### config.mk
export PLATFORM = asap7
export DESIGN_NAME = m_shift_add_mul
export DESIGN_NICKNAME = d
export VERILOG_FILES = /design/src/rtl/m_shift_add_mul.sv
export SDC_FILE = /design/constraint.sdc
export NUM_CORES = 1
export LEC_CHECK = 0
export ABC_AREA = 1
export BUFFER_PORTS_ARGS = -buffer_cell BUFx2_ASAP7_75t_R
export CORE_MARGIN = 1
export CORE_UTILIZATION = 50
export CORNER = BC
export DETAILED_ROUTE_END_ITERATION = 12
export PLACE_DENSITY = 0.75
export SLEW_MARGIN = 10
export SYNTH_ARGS = -nofsm -noshare
export SYNTH_HDL_FRONTEND = slang
export SYNTH_SLANG_ARGS = --single-unit
### constraint.sdc
# times in ps, capacitances in fF
create_clock -name i_clk_1 -period 581 [get_ports i_clk_1]
set_input_delay 58.1 -clock i_clk_1 [delete_from_list [all_inputs] [get_ports i_clk_1]]
set_output_delay 58.1 -clock i_clk_1 [all_outputs]
set_load 3 [all_outputs]
### src/rtl/m_shift_add_mul.sv
// Iterative 32x32 -> 64-bit RV32M multiplier: one operand bit per cycle through a
// shared 64-bit carry-select adder, with a start/done handshake toward writeback.

module m_adder (
  input  logic [63:0] a,
  input  logic [63:0] b,
  input  logic        c_in,
  output logic [63:0] sum
);
  localparam int BW = 8;
  localparam int NB = 64 / BW;

  logic [NB-1:0] carry;
  assign carry[0] = c_in;

  // Each byte lane precomputes both carry-in outcomes; the incoming carry selects one
  for (genvar gi = 0; gi < NB; gi++) begin : g_blk
    if (gi < NB - 1) begin : g_mid
      logic [BW:0] s0, s1;
      assign s0 = {1'b0, a[gi*BW +: BW]} + {1'b0, b[gi*BW +: BW]};
      assign s1 = s0 + {{BW{1'b0}}, 1'b1};
      assign sum[gi*BW +: BW] = carry[gi] ? s1[BW-1:0] : s0[BW-1:0];
      assign carry[gi+1] = carry[gi] ? s1[BW] : s0[BW];
    end else begin : g_last
      logic [BW-1:0] s0, s1;
      assign s0 = a[gi*BW +: BW] + b[gi*BW +: BW];
      assign s1 = s0 + {{(BW-1){1'b0}}, 1'b1};
      assign sum[gi*BW +: BW] = carry[gi] ? s1 : s0;
    end
  end
endmodule

module m_shift_add_mul (
  input  logic        i_clk_1,
  input  logic        i_rst_1,
  input  logic        i_start_1,
  input  logic [1:0]  i_opSigned_2,
  input  logic [31:0] i_mulOperand1_32,
  input  logic [31:0] i_mulOperand2_32,
  output logic        o_busy_1,
  output logic        o_done_1,
  output logic [63:0] o_product_64
);
  typedef enum logic [1:0] {IDLE, RUN, FIX, DONE} state_t;

  state_t      state, state_next;
  logic [63:0] mcand, acc;
  logic [31:0] mplr;
  logic [4:0]  cnt;
  logic        neg;

  logic [63:0] add_a, add_b, add_sum;
  logic        add_cin;

  logic        neg1, neg2;
  logic [31:0] mag1, mag2;

  // Two's-complement negation maps 0x80000000 onto itself, which is the correct unsigned magnitude
  assign neg1 = i_opSigned_2[1] & i_mulOperand1_32[31];
  assign neg2 = i_opSigned_2[0] & i_mulOperand2_32[31];
  assign mag1 = neg1 ? -i_mulOperand1_32 : i_mulOperand1_32;
  assign mag2 = neg2 ? -i_mulOperand2_32 : i_mulOperand2_32;

  m_adder u_adder (
    .a    (add_a),
    .b    (add_b),
    .c_in (add_cin),
    .sum  (add_sum)
  );

  always_comb begin
    state_next = state;
    add_a      = '0;
    add_b      = '0;
    add_cin    = 1'b0;
    case (state)
      IDLE: if (i_start_1) state_next = RUN;
      RUN: begin
        add_a = acc;
        add_b = mplr[0] ? mcand : '0;
        if (cnt == 5'd31) state_next = FIX;
      end
      FIX: begin
        // ~acc + 1 negates the magnitude; only consumed when the result is negative
        add_a      = ~acc;
        add_cin    = 1'b1;
        state_next = DONE;
      end
      DONE:    state_next = IDLE;
      default: state_next = IDLE;
    endcase
  end

  always_ff @(posedge i_clk_1 or posedge i_rst_1) begin
    if (i_rst_1) begin
      state        <= IDLE;
      mcand        <= '0;
      mplr         <= '0;
      acc          <= '0;
      cnt          <= '0;
      neg          <= 1'b0;
      o_product_64 <= '0;
    end else begin
      state <= state_next;
      case (state)
        IDLE: if (i_start_1) begin
          mcand <= {32'd0, mag1};
          mplr  <= mag2;
          acc   <= '0;
          cnt   <= '0;
          neg   <= neg1 ^ neg2;
        end
        RUN: begin
          acc   <= add_sum;
          mcand <= mcand << 1;
          mplr  <= mplr >> 1;
          cnt   <= cnt + 5'd1;
        end
        FIX: begin
          if (neg) begin
            acc          <= add_sum;
            o_product_64 <= add_sum;
          end else begin
            o_product_64 <= acc;
          end
        end
        default: ;
      endcase
    end
  end

  assign o_busy_1 = (state == RUN) || (state == FIX);
  assign o_done_1 = (state == DONE);
endmodule

==> reports/results.tsv, run 1 <==
metric	value	unit
drive_above_1_share	0.210	
clock_latency	65	ps
crit_fanout	22	
drt-m2-wl	2.09	mm
worstReg2RegStart	state[1]	
drtIter0Drc	379	
grt_pass1_vias	17900	
final_nets	2524	
die-area	630	um^2
htreeDepth	1	
portBuffers	134	
critPathMaxStageDelay	53	ps
yosys.area.top_type	DFFASRHQNx1	
finalWirelength	5.68	mm
post-synth-top-count-cell	INVx1	
hpwl	4.07	mm
postSynthAreaPerCell	0.127	um^2
io_pins	135	
timing.fmax	1.76	GHz
root_buffer	BUFx8	
clock-sinks	232	
seq_area_frac_synth	0.330	
diodes	0	
antenna_left	0	
cp_top_family	compound AO/OA/AOI/OAI gates	
cp_common_cell	OAI21x1	
clk_pin_slew	17	ps
status	complete, no violations	
end_kind	flop	
min_period	567	ps
overflow	0	
hp-class	in2reg	
syn_area	267	um^2
grt.total_usage	0.106	
max_slew_margin	0.431	
vias_per_cell	7.52	
place_inst	2556	
cp_num_buf_inv	4	
topRoutingLayerUsed	M5	
path_cells	INVx4 -> BUFx4f -> OR4x1 -> XNOR2x2 -> OR5x1 -> OAI21x1 -> AO21x1 -> MAJx2 -> AO21x1 -> FAx1 -> FAx1 -> INVx1 -> OR4x1 -> NOR2x1 -> AOI21x1 -> OAI21x1 -> AOI21x1 -> OAI21x1 -> BUFx3 -> AND2x2 -> XOR2x2 -> OAI21x1 -> NAND3x1	
synth_seq_cells	232	
synthArstFlopShare	1.00	
grt_pass1_wl	9.01	mm
synthFlopType	DFFASRHQNx1	
synthCells	2107	
avgRoutedWirePerCell	2.19	um
synth_area_leaders	DFFASRHQNx1, AO21x1, OAI21x1, NOR2x1, INVx1	
crit_type	reg2reg	
yosysUniqueCellTypes	44	
fin_crit_sh	0.976	
crit_start	state[1]	
fin_util	0.555	
critPathRequiredTime	629	ps
fin_cells	2594	
tightest_slew	182	ps
cts_tree	done	
start_util	0.504	
maxSlewViolCount	0	
fp.dieW	25.1	um
vdd.ir_drop.worst	5.89	mV
synth_top_area_frac	0.330	
finalSetupViolations	0	
gp_congestion	0.600	
route.m3.wl	2.81	mm
critPathLaunchType	flop	
slowest_stage	DFFASRHQNx1	
dieHeight	25.1	um
critical_path_arrival	615	ps
fin_skew	6.50	ps
hold_violations	0	
max-cap-violations	0	
clk_path_buf_depth	3	
vias	19500	
grt_max_degree	87	
fp.coreArea	529	um^2
rows	85	
dr.pass1.iters	4	
powerDensity	17600	nW/um^2
synth_warnings	1	
wl_m4	668	um
min_from	i_mulOperand2_32[31]	
area_growth	10.1	%
synthTopCellsByCount	INVx1, AO21x1, DFFASRHQNx1	
p_leak	152	nW
drc	0	
cts-buffers-inserted	14	
logic make-up after synthesis:
family          count (synthesis)  share of synthesized area
compound gates                724                      0.287
other cells                     1                   0.000164
simple gates                  547                      0.190
xor+xnor                      118                     0.0711
fa+ha+maj                      42                     0.0313
buf+inv                       443                     0.0904
flops                         232                      0.330
registers in the layout (all words and copies together) (netlist names):
signal,count
mcand,64
cnt,5
state,2
o_product_64,64
acc,64
neg,1
mplr,32
path summary, 6_finish.rpt:
path / slack, ps / cells after the start / to
max: 14 / 23 / acc[53]
min: 9 / 2 / mplr[31]
max reg2reg: 14 / 23 / acc[53]
min reg2reg: 38 / 1 / o_product_64[51]
max in group asynchronous: 432 / 3 / o_product_64[8]
min in group asynchronous: 19 / 2 / o_product_64[58]
placed cells by master (no fill, tap or decap), types with 4 or more instances in the layout:
| cell type | n |
|---|---|
| BUFx16f | 12 |
| AO21x1 | 282 |
| INVx1 | 307 |
| AND2x2 | 44 |
| BUFx8 | 6 |
| OAI21x1 | 167 |
| TIEHIx1 | 232 |
| OR5x1 | 14 |
| BUFx3 | 38 |
| OA21x2 | 83 |
| NAND3x1 | 7 |
| NOR2x2 | 8 |
| AND5x1 | 4 |
| OR4x1 | 39 |
| BUFx6f | 15 |
| BUFx2 | 135 |
| NOR3x1 | 4 |
| NAND2x1 | 136 |
| AOI22x1 | 30 |
| AND3x1 | 60 |
| AOI21x1 | 91 |
| NAND2x2 | 12 |
| NOR2x1 | 208 |
| XNOR2x2 | 35 |
| AO32x1 | 37 |
| OA22x2 | 5 |
| OAI22x1 | 9 |
| DFFASRHQNx1 | 232 |
| FAx1 | 39 |
| OA211x2 | 12 |
| XOR2x2 | 81 |
| AND4x1 | 7 |
final cells by class:
class,count,area [um^2]
multi-input combinational,1431,155
fill,2779,236
timing repair buffer,191,15.8
clock inverter,3,0.525
inverter,314,14.0
sequential,232,87.9
tap,170,4.96
clock buffer,21,5.44
tie,232,10.1
power breakdown:
group          leakage, nW  internal [mW]  switching (mW)
logic                  121           1.50            1.99
registers             26.0          0.945           0.250
clock network         5.57          0.264           0.224
total                  152           2.71            2.46
timing repair:
item | CTS | global route
cloned | 0 | 0
hold buffers | 0 | 0
resized for setup | 1 | 5
pin swaps | 3 | 7
endpoints found under the setup margin | 29 | 25
setup buffers | 6 | 8
routing by layer:
metal	vias to the layer above	GRT usage
M7	-	0
M5	0	0.0159
M6	0	0
M1	7276	-
M3	1266	0.215
M4	112	0.0223
M2	10900	0.265
stage by stage:
stage	worst slack (ps)	setup TNS (ps)	power (mW)	hold WS, ps	cell area [um^2]
CTS	13.4	0	5.14	6.25	293
global placement	-35.2	-402	4.60	37.8	286
global route	-1.08	-1.08	5.35	6.38	294
floorplan	-7.69	-19.6	4.30	36.8	278
detailed placement	-44.7	-562	4.64	37.9	286
finish	13.9	0	5.17	9.37	294
No activity file was read; power rests on OpenSTA's default activity.
==> run 2: changes to the inputs <==
Settings changed: REMOVE_ABC_BUFFERS from default to 1.
==> run 2 against run 1 <==
Compared with the run above:
- cell area is essentially flat
- critical path depth is the same
- power is essentially flat
- register-to-register slack lost 3 ps
- sequential cell count is the same
- clock skew grew 0.90 ps
- via count grew 0.67%
- final cell count grew 0.39%
- clock power shrank 5.7%
- hold slack is essentially flat
- die area is the same
- combinational power is essentially flat
- critical path type unchanged
- largest power group unchanged
==> reports/results.tsv, run 2 (synthesized netlist as in run 1, its figures left out) <==
metric	value	unit	change
status	complete, no violations		
fin_skew	7.40	ps	+0.901 ps
diodes	0		unchanged
tightest_slew	198	ps	+15.6 ps
fin_util	0.555		about the same
critical_path_arrival	619	ps	+4 ps
root_buffer	BUFx8		
critPathLaunchType	flop		
place_inst	2561		+0.20%
maxSlewViolCount	0		unchanged
grt_pass1_wl	9.16	mm	+1.7%
grt.total_usage	0.108		+0.00135
fp.coreArea	529	um^2	unchanged
grt_pass1_vias	18100		+1.4%
hp-class	in2reg		
cts-buffers-inserted	14		unchanged
die-area	630	um^2	unchanged
critPathRequiredTime	630	ps	about the same
overflow	0		unchanged
clock_latency	65	ps	about the same
vias_per_cell	7.54		+0.29%
vias	19600		+0.67%
crit_fanout	40		+82%
vdd.ir_drop.worst	5.50	mV	-6.7%
fin_cells	2604		+0.39%
dr.pass1.iters	4		unchanged
final_nets	2534		+0.40%
avgRoutedWirePerCell	2.19	um	about the same
fp.dieW	25.1	um	unchanged
place_ws	-14.2	ps	+30.6 ps
setup_ws	11.3	ps	-2.62 ps
min_period	570	ps	+2.62 ps
hpwl	4.07	mm	about the same
finalSetupViolations	0		unchanged
area_growth	10.1	%	about the same
clock-sinks	232		unchanged
timing.fmax	1.76	GHz	-0.46%
p_leak	152	nW	-0.18%
fin_tns_setup	0	ps	unchanged
clk_pin_slew	13	ps	-4 ps
antenna_left	0		unchanged
critPathMaxStageDelay	54	ps	about the same
clk_path_buf_depth	3		unchanged
hold_ws	9.38	ps	+0.0162 ps
gp_congestion	0.578		-3.8%
dieHeight	25.1	um	unchanged
grt_max_degree	87		unchanged
end_kind	flop		
portBuffers	134		unchanged
htreeDepth	1		unchanged
finalWirelength	5.70	mm	+0.42%
cts_tree	done		
nFillCells	2772		-0.25%
path_cells	INVx4 -> NOR2x2 -> BUFx12f -> BUFx6f -> NAND2x2 -> NOR2x1 -> AOI21x1 -> OAI21x1 -> AOI21x1 -> XOR2x2 -> NAND2x1 -> OAI21x1 -> AOI21x1 -> OAI21x1 -> AOI21x1 -> OAI21x1 -> AOI21x1 -> OAI21x1 -> BUFx3 -> NOR2x1 -> OAI21x1 -> AOI21x1 -> NAND2x1		
final_cell_mix	INVx1, AO21x1, DFFASRHQNx1, TIEHIx1, NOR2x1		
powerDensity	17600	nW/um^2	about the same
start_util	0.504		unchanged
fin_crit_sh	0.981		+0.00451
reg_top3	acc x64, mcand x64, o_product_64 x64		
io_pins	135		unchanged
hold_violations	0		unchanged
slowest_stage	DFFASRHQNx1		
drc	0		unchanged
ctsHoldBuffers	0		unchanged
rows	85		unchanged
drive_above_1_share	0.211		+0.00160
crit_type	reg2reg		
layout_commonest_cell	INVx1		
max_slew_margin	0.383		-0.0487
max-cap-violations	0		unchanged
drtIter0Drc	547		+44%
## run 2: cell types whose count changed in the layout (fill, tap and decap cells not counted), sizes merged
cell     before  now
CKINVDC       1    0
BUF         212  220
INV         316  319
## run 2: through the flow
stage / total power [mW] / area, um^2
5_1_grt: 5.35 / 294
3_3_place_gp: 4.60 / 286
2_1_floorplan: 4.33 / 267
3_5_place_dp: 4.65 / 286
4_1_cts: 5.12 / 292
6_report: 5.16 / 294
## run 2: final cells by class
type,instances,area (um^2),area share
multi-input cells,1431,155,0.527
inverters,314,14.0,0.0476
flip-flops and latches,232,87.9,0.300
clock buffers,19,4.93,0.0168
well taps,170,4.96,0.0169
tie cells,232,10.1,0.0346
clock inverters,5,0.423,0.00144
repair buffers,201,16.5,0.0562
## run 2: layer usage
metal  routed length, um  part of all wire  track usage
M7                     4           0.00070     0.000793
M6                     0                 0            0
M5                   106             0.019       0.0164
M4                   645              0.11       0.0190
M3                  2880              0.50        0.226
M2                  2070              0.36        0.262
## run 2: final timing paths
path | start | endpoint | slack [ps] | cells past startpoint
max | state[1] | acc[59] | 11 | 23
min | i_mulOperand2_32[31] | mplr[31] | 9 | 2
max reg2reg | state[1] | acc[59] | 11 | 23
min reg2reg | mplr[23] | mplr[23] | 38 | 1
max in group asynchronous | i_rst_1 | acc[33] | 413 | 3
min in group asynchronous | i_rst_1 | mplr[31] | 10 | 2
## run 2: worst max-delay path, delay by kind of cell (launching register included)
family | cells | cell delay (ps)
AO/OA/AOI/OAI | 12 | 232
XOR/XNOR | 1 | 29
buffers and inverters | 4 | 87
flip-flops | 1 | 54
AND/OR/NAND/NOR | 6 | 108
## run 2: report_power, final
part | switching (mW) | internal [mW] | leakage [nW]
clock network | 0.220 | 0.240 | 5.15
logic | 2.01 | 1.51 | 121
registers | 0.241 | 0.945 | 26.0
## run 2: timing repair
item / CTS / global route
endpoints found under the setup margin: 20 / 26
pin swaps: 1 / 7
setup buffers: 3 / 16
gates resized for setup: 0 / 4
==> run 3: changes to the inputs <==
Settings changed: CORE_UTILIZATION 50 to 29, PLACE_DENSITY 0.75 to 0.49.
Clock period 581 ps to 730 ps, I/O delays scaled along.
==> run 3 against run 2 <==
Compared with the run above:
- sequential power decreased by 21%
- largest cell class unchanged
- highest routed layer is now M5
- via count shrank 0.94%
- combinational power down 22%
- critical path depth is 1 higher
- largest power group unchanged
- worst setup slack better by 34 ps
- global-route usage fell by 3.4 points
- final cell count increased by 3.0%
- register-to-register slack better by 34 ps
- critical path type unchanged
- cell area increased by 0.25%
- clock skew about the same
- sequential share of layout area fell by 0.076 points
==> reports/results.tsv, run 3 (synthesized netlist as in run 1, its figures left out) <==
metric	value	unit	change
min_period	684	ps	+115 ps
timing.fmax	1.46	GHz	-17%
swShare	0.481		+0.00326
drc	0		unchanged
crit_type	reg2reg		
cts_resized	0		unchanged
tightest_slew	287	ps	+89.4 ps
crit_fanout	26		-35%
clk_pin_slew	14	ps	about the same
end_kind	flop		
finalSetupViolations	0		unchanged
cp_common_cell	OAI21x1		
fin_skew	7.37	ps	-0.0272 ps
setup_ws	45.7	ps	+34.4 ps
diodes	0		unchanged
maxSlewViolCount	0		unchanged
hpwl	4.53	mm	+11%
status	complete, no violations		
postPlaceCellArea	288	um^2	+0.46%
final_nets	2499		-1.4%
hp-class	in2reg		
clock_latency	68	ps	+3 ps
rows	112		+32%
antenna_left	0		unchanged
route.m3.wl	3.16	mm	+10%
cp_num_buf_inv	4		unchanged
power_frac_clock	0.103		+0.014
max_slew_margin	0.103		-0.279
powerDensity	14000	nW/um^2	-20%
p_leak	150	nW	-1.7%
wl_m4	435	um	-33%
path_cells	BUFx3 -> NOR2x2 -> AND2x2 -> INVx1 -> OAI21x1 -> NAND2x1 -> NOR2x1 -> AOI21x1 -> NOR2x1 -> OAI21x1 -> FAx1 -> INVx1 -> FAx1 -> INVx1 -> NOR3x1 -> AOI21x1 -> OAI21x1 -> AOI21x1 -> OAI21x1 -> AOI21x1 -> OAI21x1 -> XOR2x2 -> OAI21x1 -> AOI21x1		
gp_congestion	0.556		-3.7%
dr.pass1.iters	4		unchanged
vias	19500		-0.94%
cts-buffers-inserted	16		+2
clk_path_buf_depth	3		unchanged
reg_top3	acc x64, mcand x64, o_product_64 x64		
vdd.ir_drop.worst	3.68	mV	-33%
cp_top_family	compound AO/OA/AOI/OAI gates		
fin_crit_sh	0.937		-0.0432
portBuffers	134		unchanged
slowest_stage	DFFASRHQNx1		
place_ws	46.4	ps	+60.6 ps
finalInstanceArea	294	um^2	+0.25%
ctsHoldBuffers	0		unchanged
fp.dieW	32.3	um	+29%
vias_per_cell	7.25		-3.8%
max-cap-violations	0		unchanged
grt_pass1_vias	17800		-2.1%
critPathRequiredTime	779	ps	+149 ps
io_pins	135		unchanged
seqPwrFrac	0.229		about the same
area_growth	10.3	%	
layout_commonest_cell	INVx1		
drtIter0Drc	409		-25%
grt_pass1_wl	9.99	mm	+9.0%
root_buffer	BUFx8		
grt_max_degree	87		unchanged
start_util	0.291		-0.213
die-area	1040	um^2	+66%
critPathMaxStageDelay	61	ps	+7 ps
fp.coreArea	916	um^2	+73%
hold_violations	0		unchanged
drt-m2-wl	2.79	mm	+35%
htreeDepth	1		unchanged
overflow	0		unchanged
finalWirelength	6.53	mm	+15%
grt.total_usage	0.0741		-0.0337
critPathLaunchType	flop		
p_switching	1.99	mW	-19%
power_frac_comb	0.668		-0.013
avgRoutedWirePerCell	2.43	um	+11%
p_int	2.14	mW	-20%
clock-sinks	232		unchanged
cts_tree	done		
dieHeight	32.3	um	+29%
critical_path_arrival	733	ps	+114 ps
cts_setup_buffers	0		-3
final_cell_mix	INVx1, AO21x1, DFFASRHQNx1, TIEHIx1, NOR2x1		
rsz0062_at_grt	false		
drive_above_1_share	0.200		-0.0108
## run 3: worst paths after layout
| check | start | endpoint | slack [ps] | cells past startpoint |
|---|---|---|---|---|
| worst max-delay path | state[0] | acc[56] | 46 | 24 |
| worst max register to register | state[0] | acc[56] | 46 | 24 |
| worst min register to register | o_product_64[52] | o_product_64[52] | 38 | 1 |
| worst min-delay path | i_mulOperand2_32[31] | mplr[31] | 20 | 2 |
| max in group asynchronous | i_rst_1 | o_product_64[30] | 529 | 3 |
| min in group asynchronous | i_rst_1 | o_product_64[51] | 30 | 2 |
## run 3: worst reg2reg max path, stage delays in order (launching register included)
cell and delay (ps):
DFFASRHQNx1 61, BUFx3 39, NOR2x2 54, AND2x2 48
INVx1 9, OAI21x1 12, NAND2x1 24, NOR2x1 16
AOI21x1 17, NOR2x1 11, OAI21x1 13, FAx1 15
INVx1 13, FAx1 61, INVx1 16, NOR3x1 14
AOI21x1 18, OAI21x1 24, AOI21x1 22, OAI21x1 32
AOI21x1 22, OAI21x1 56, XOR2x2 46, OAI21x1 13
AOI21x1 13
## run 3: area by class of cell
cell class | instances | area [um^2]
fillers | 4432 | 622
multi-input cells | 1431 | 155
flip-flops and latches | 232 | 87.9
inverters | 314 | 14.0
repair buffers | 164 | 12.7
tie cells | 232 | 10.1
well taps | 281 | 8.19
clock buffers | 22 | 5.86
clock inverters | 6 | 0.816
## run 3: metal layers
metal,vias up,GRT usage,share of wire
M7,-,0,0
M6,0,0,0
M5,0,0.0115,0.022
M4,97,0.0120,0.067
M3,862,0.152,0.48
M2,11300,0.184,0.43
M1,7226,-,-
## run 3: per-stage QoR
stage	instances	hold slack (ps)	TNS [ps]	total power, mW	utilization
floorplan	2209	36.8	-11349	3.44	-
global placement	2654	37.9	0	3.70	0.314
detailed placement	2654	38.0	0	3.73	0.314
CTS	2682	15.3	0	4.16	0.321
global route	2682	15.9	0	4.30	0.321
finish	2682	20.3	0	4.13	0.321
## run 3: power by group through the flow
stage	clock (mW)	sequential [mW]	combinational [mW]
global route	0.450	0.959	2.90
finish	0.427	0.946	2.76
detailed placement	0	0.956	2.77
floorplan	0	0.998	2.45
CTS	0.435	0.946	2.78
global placement	0	0.954	2.75
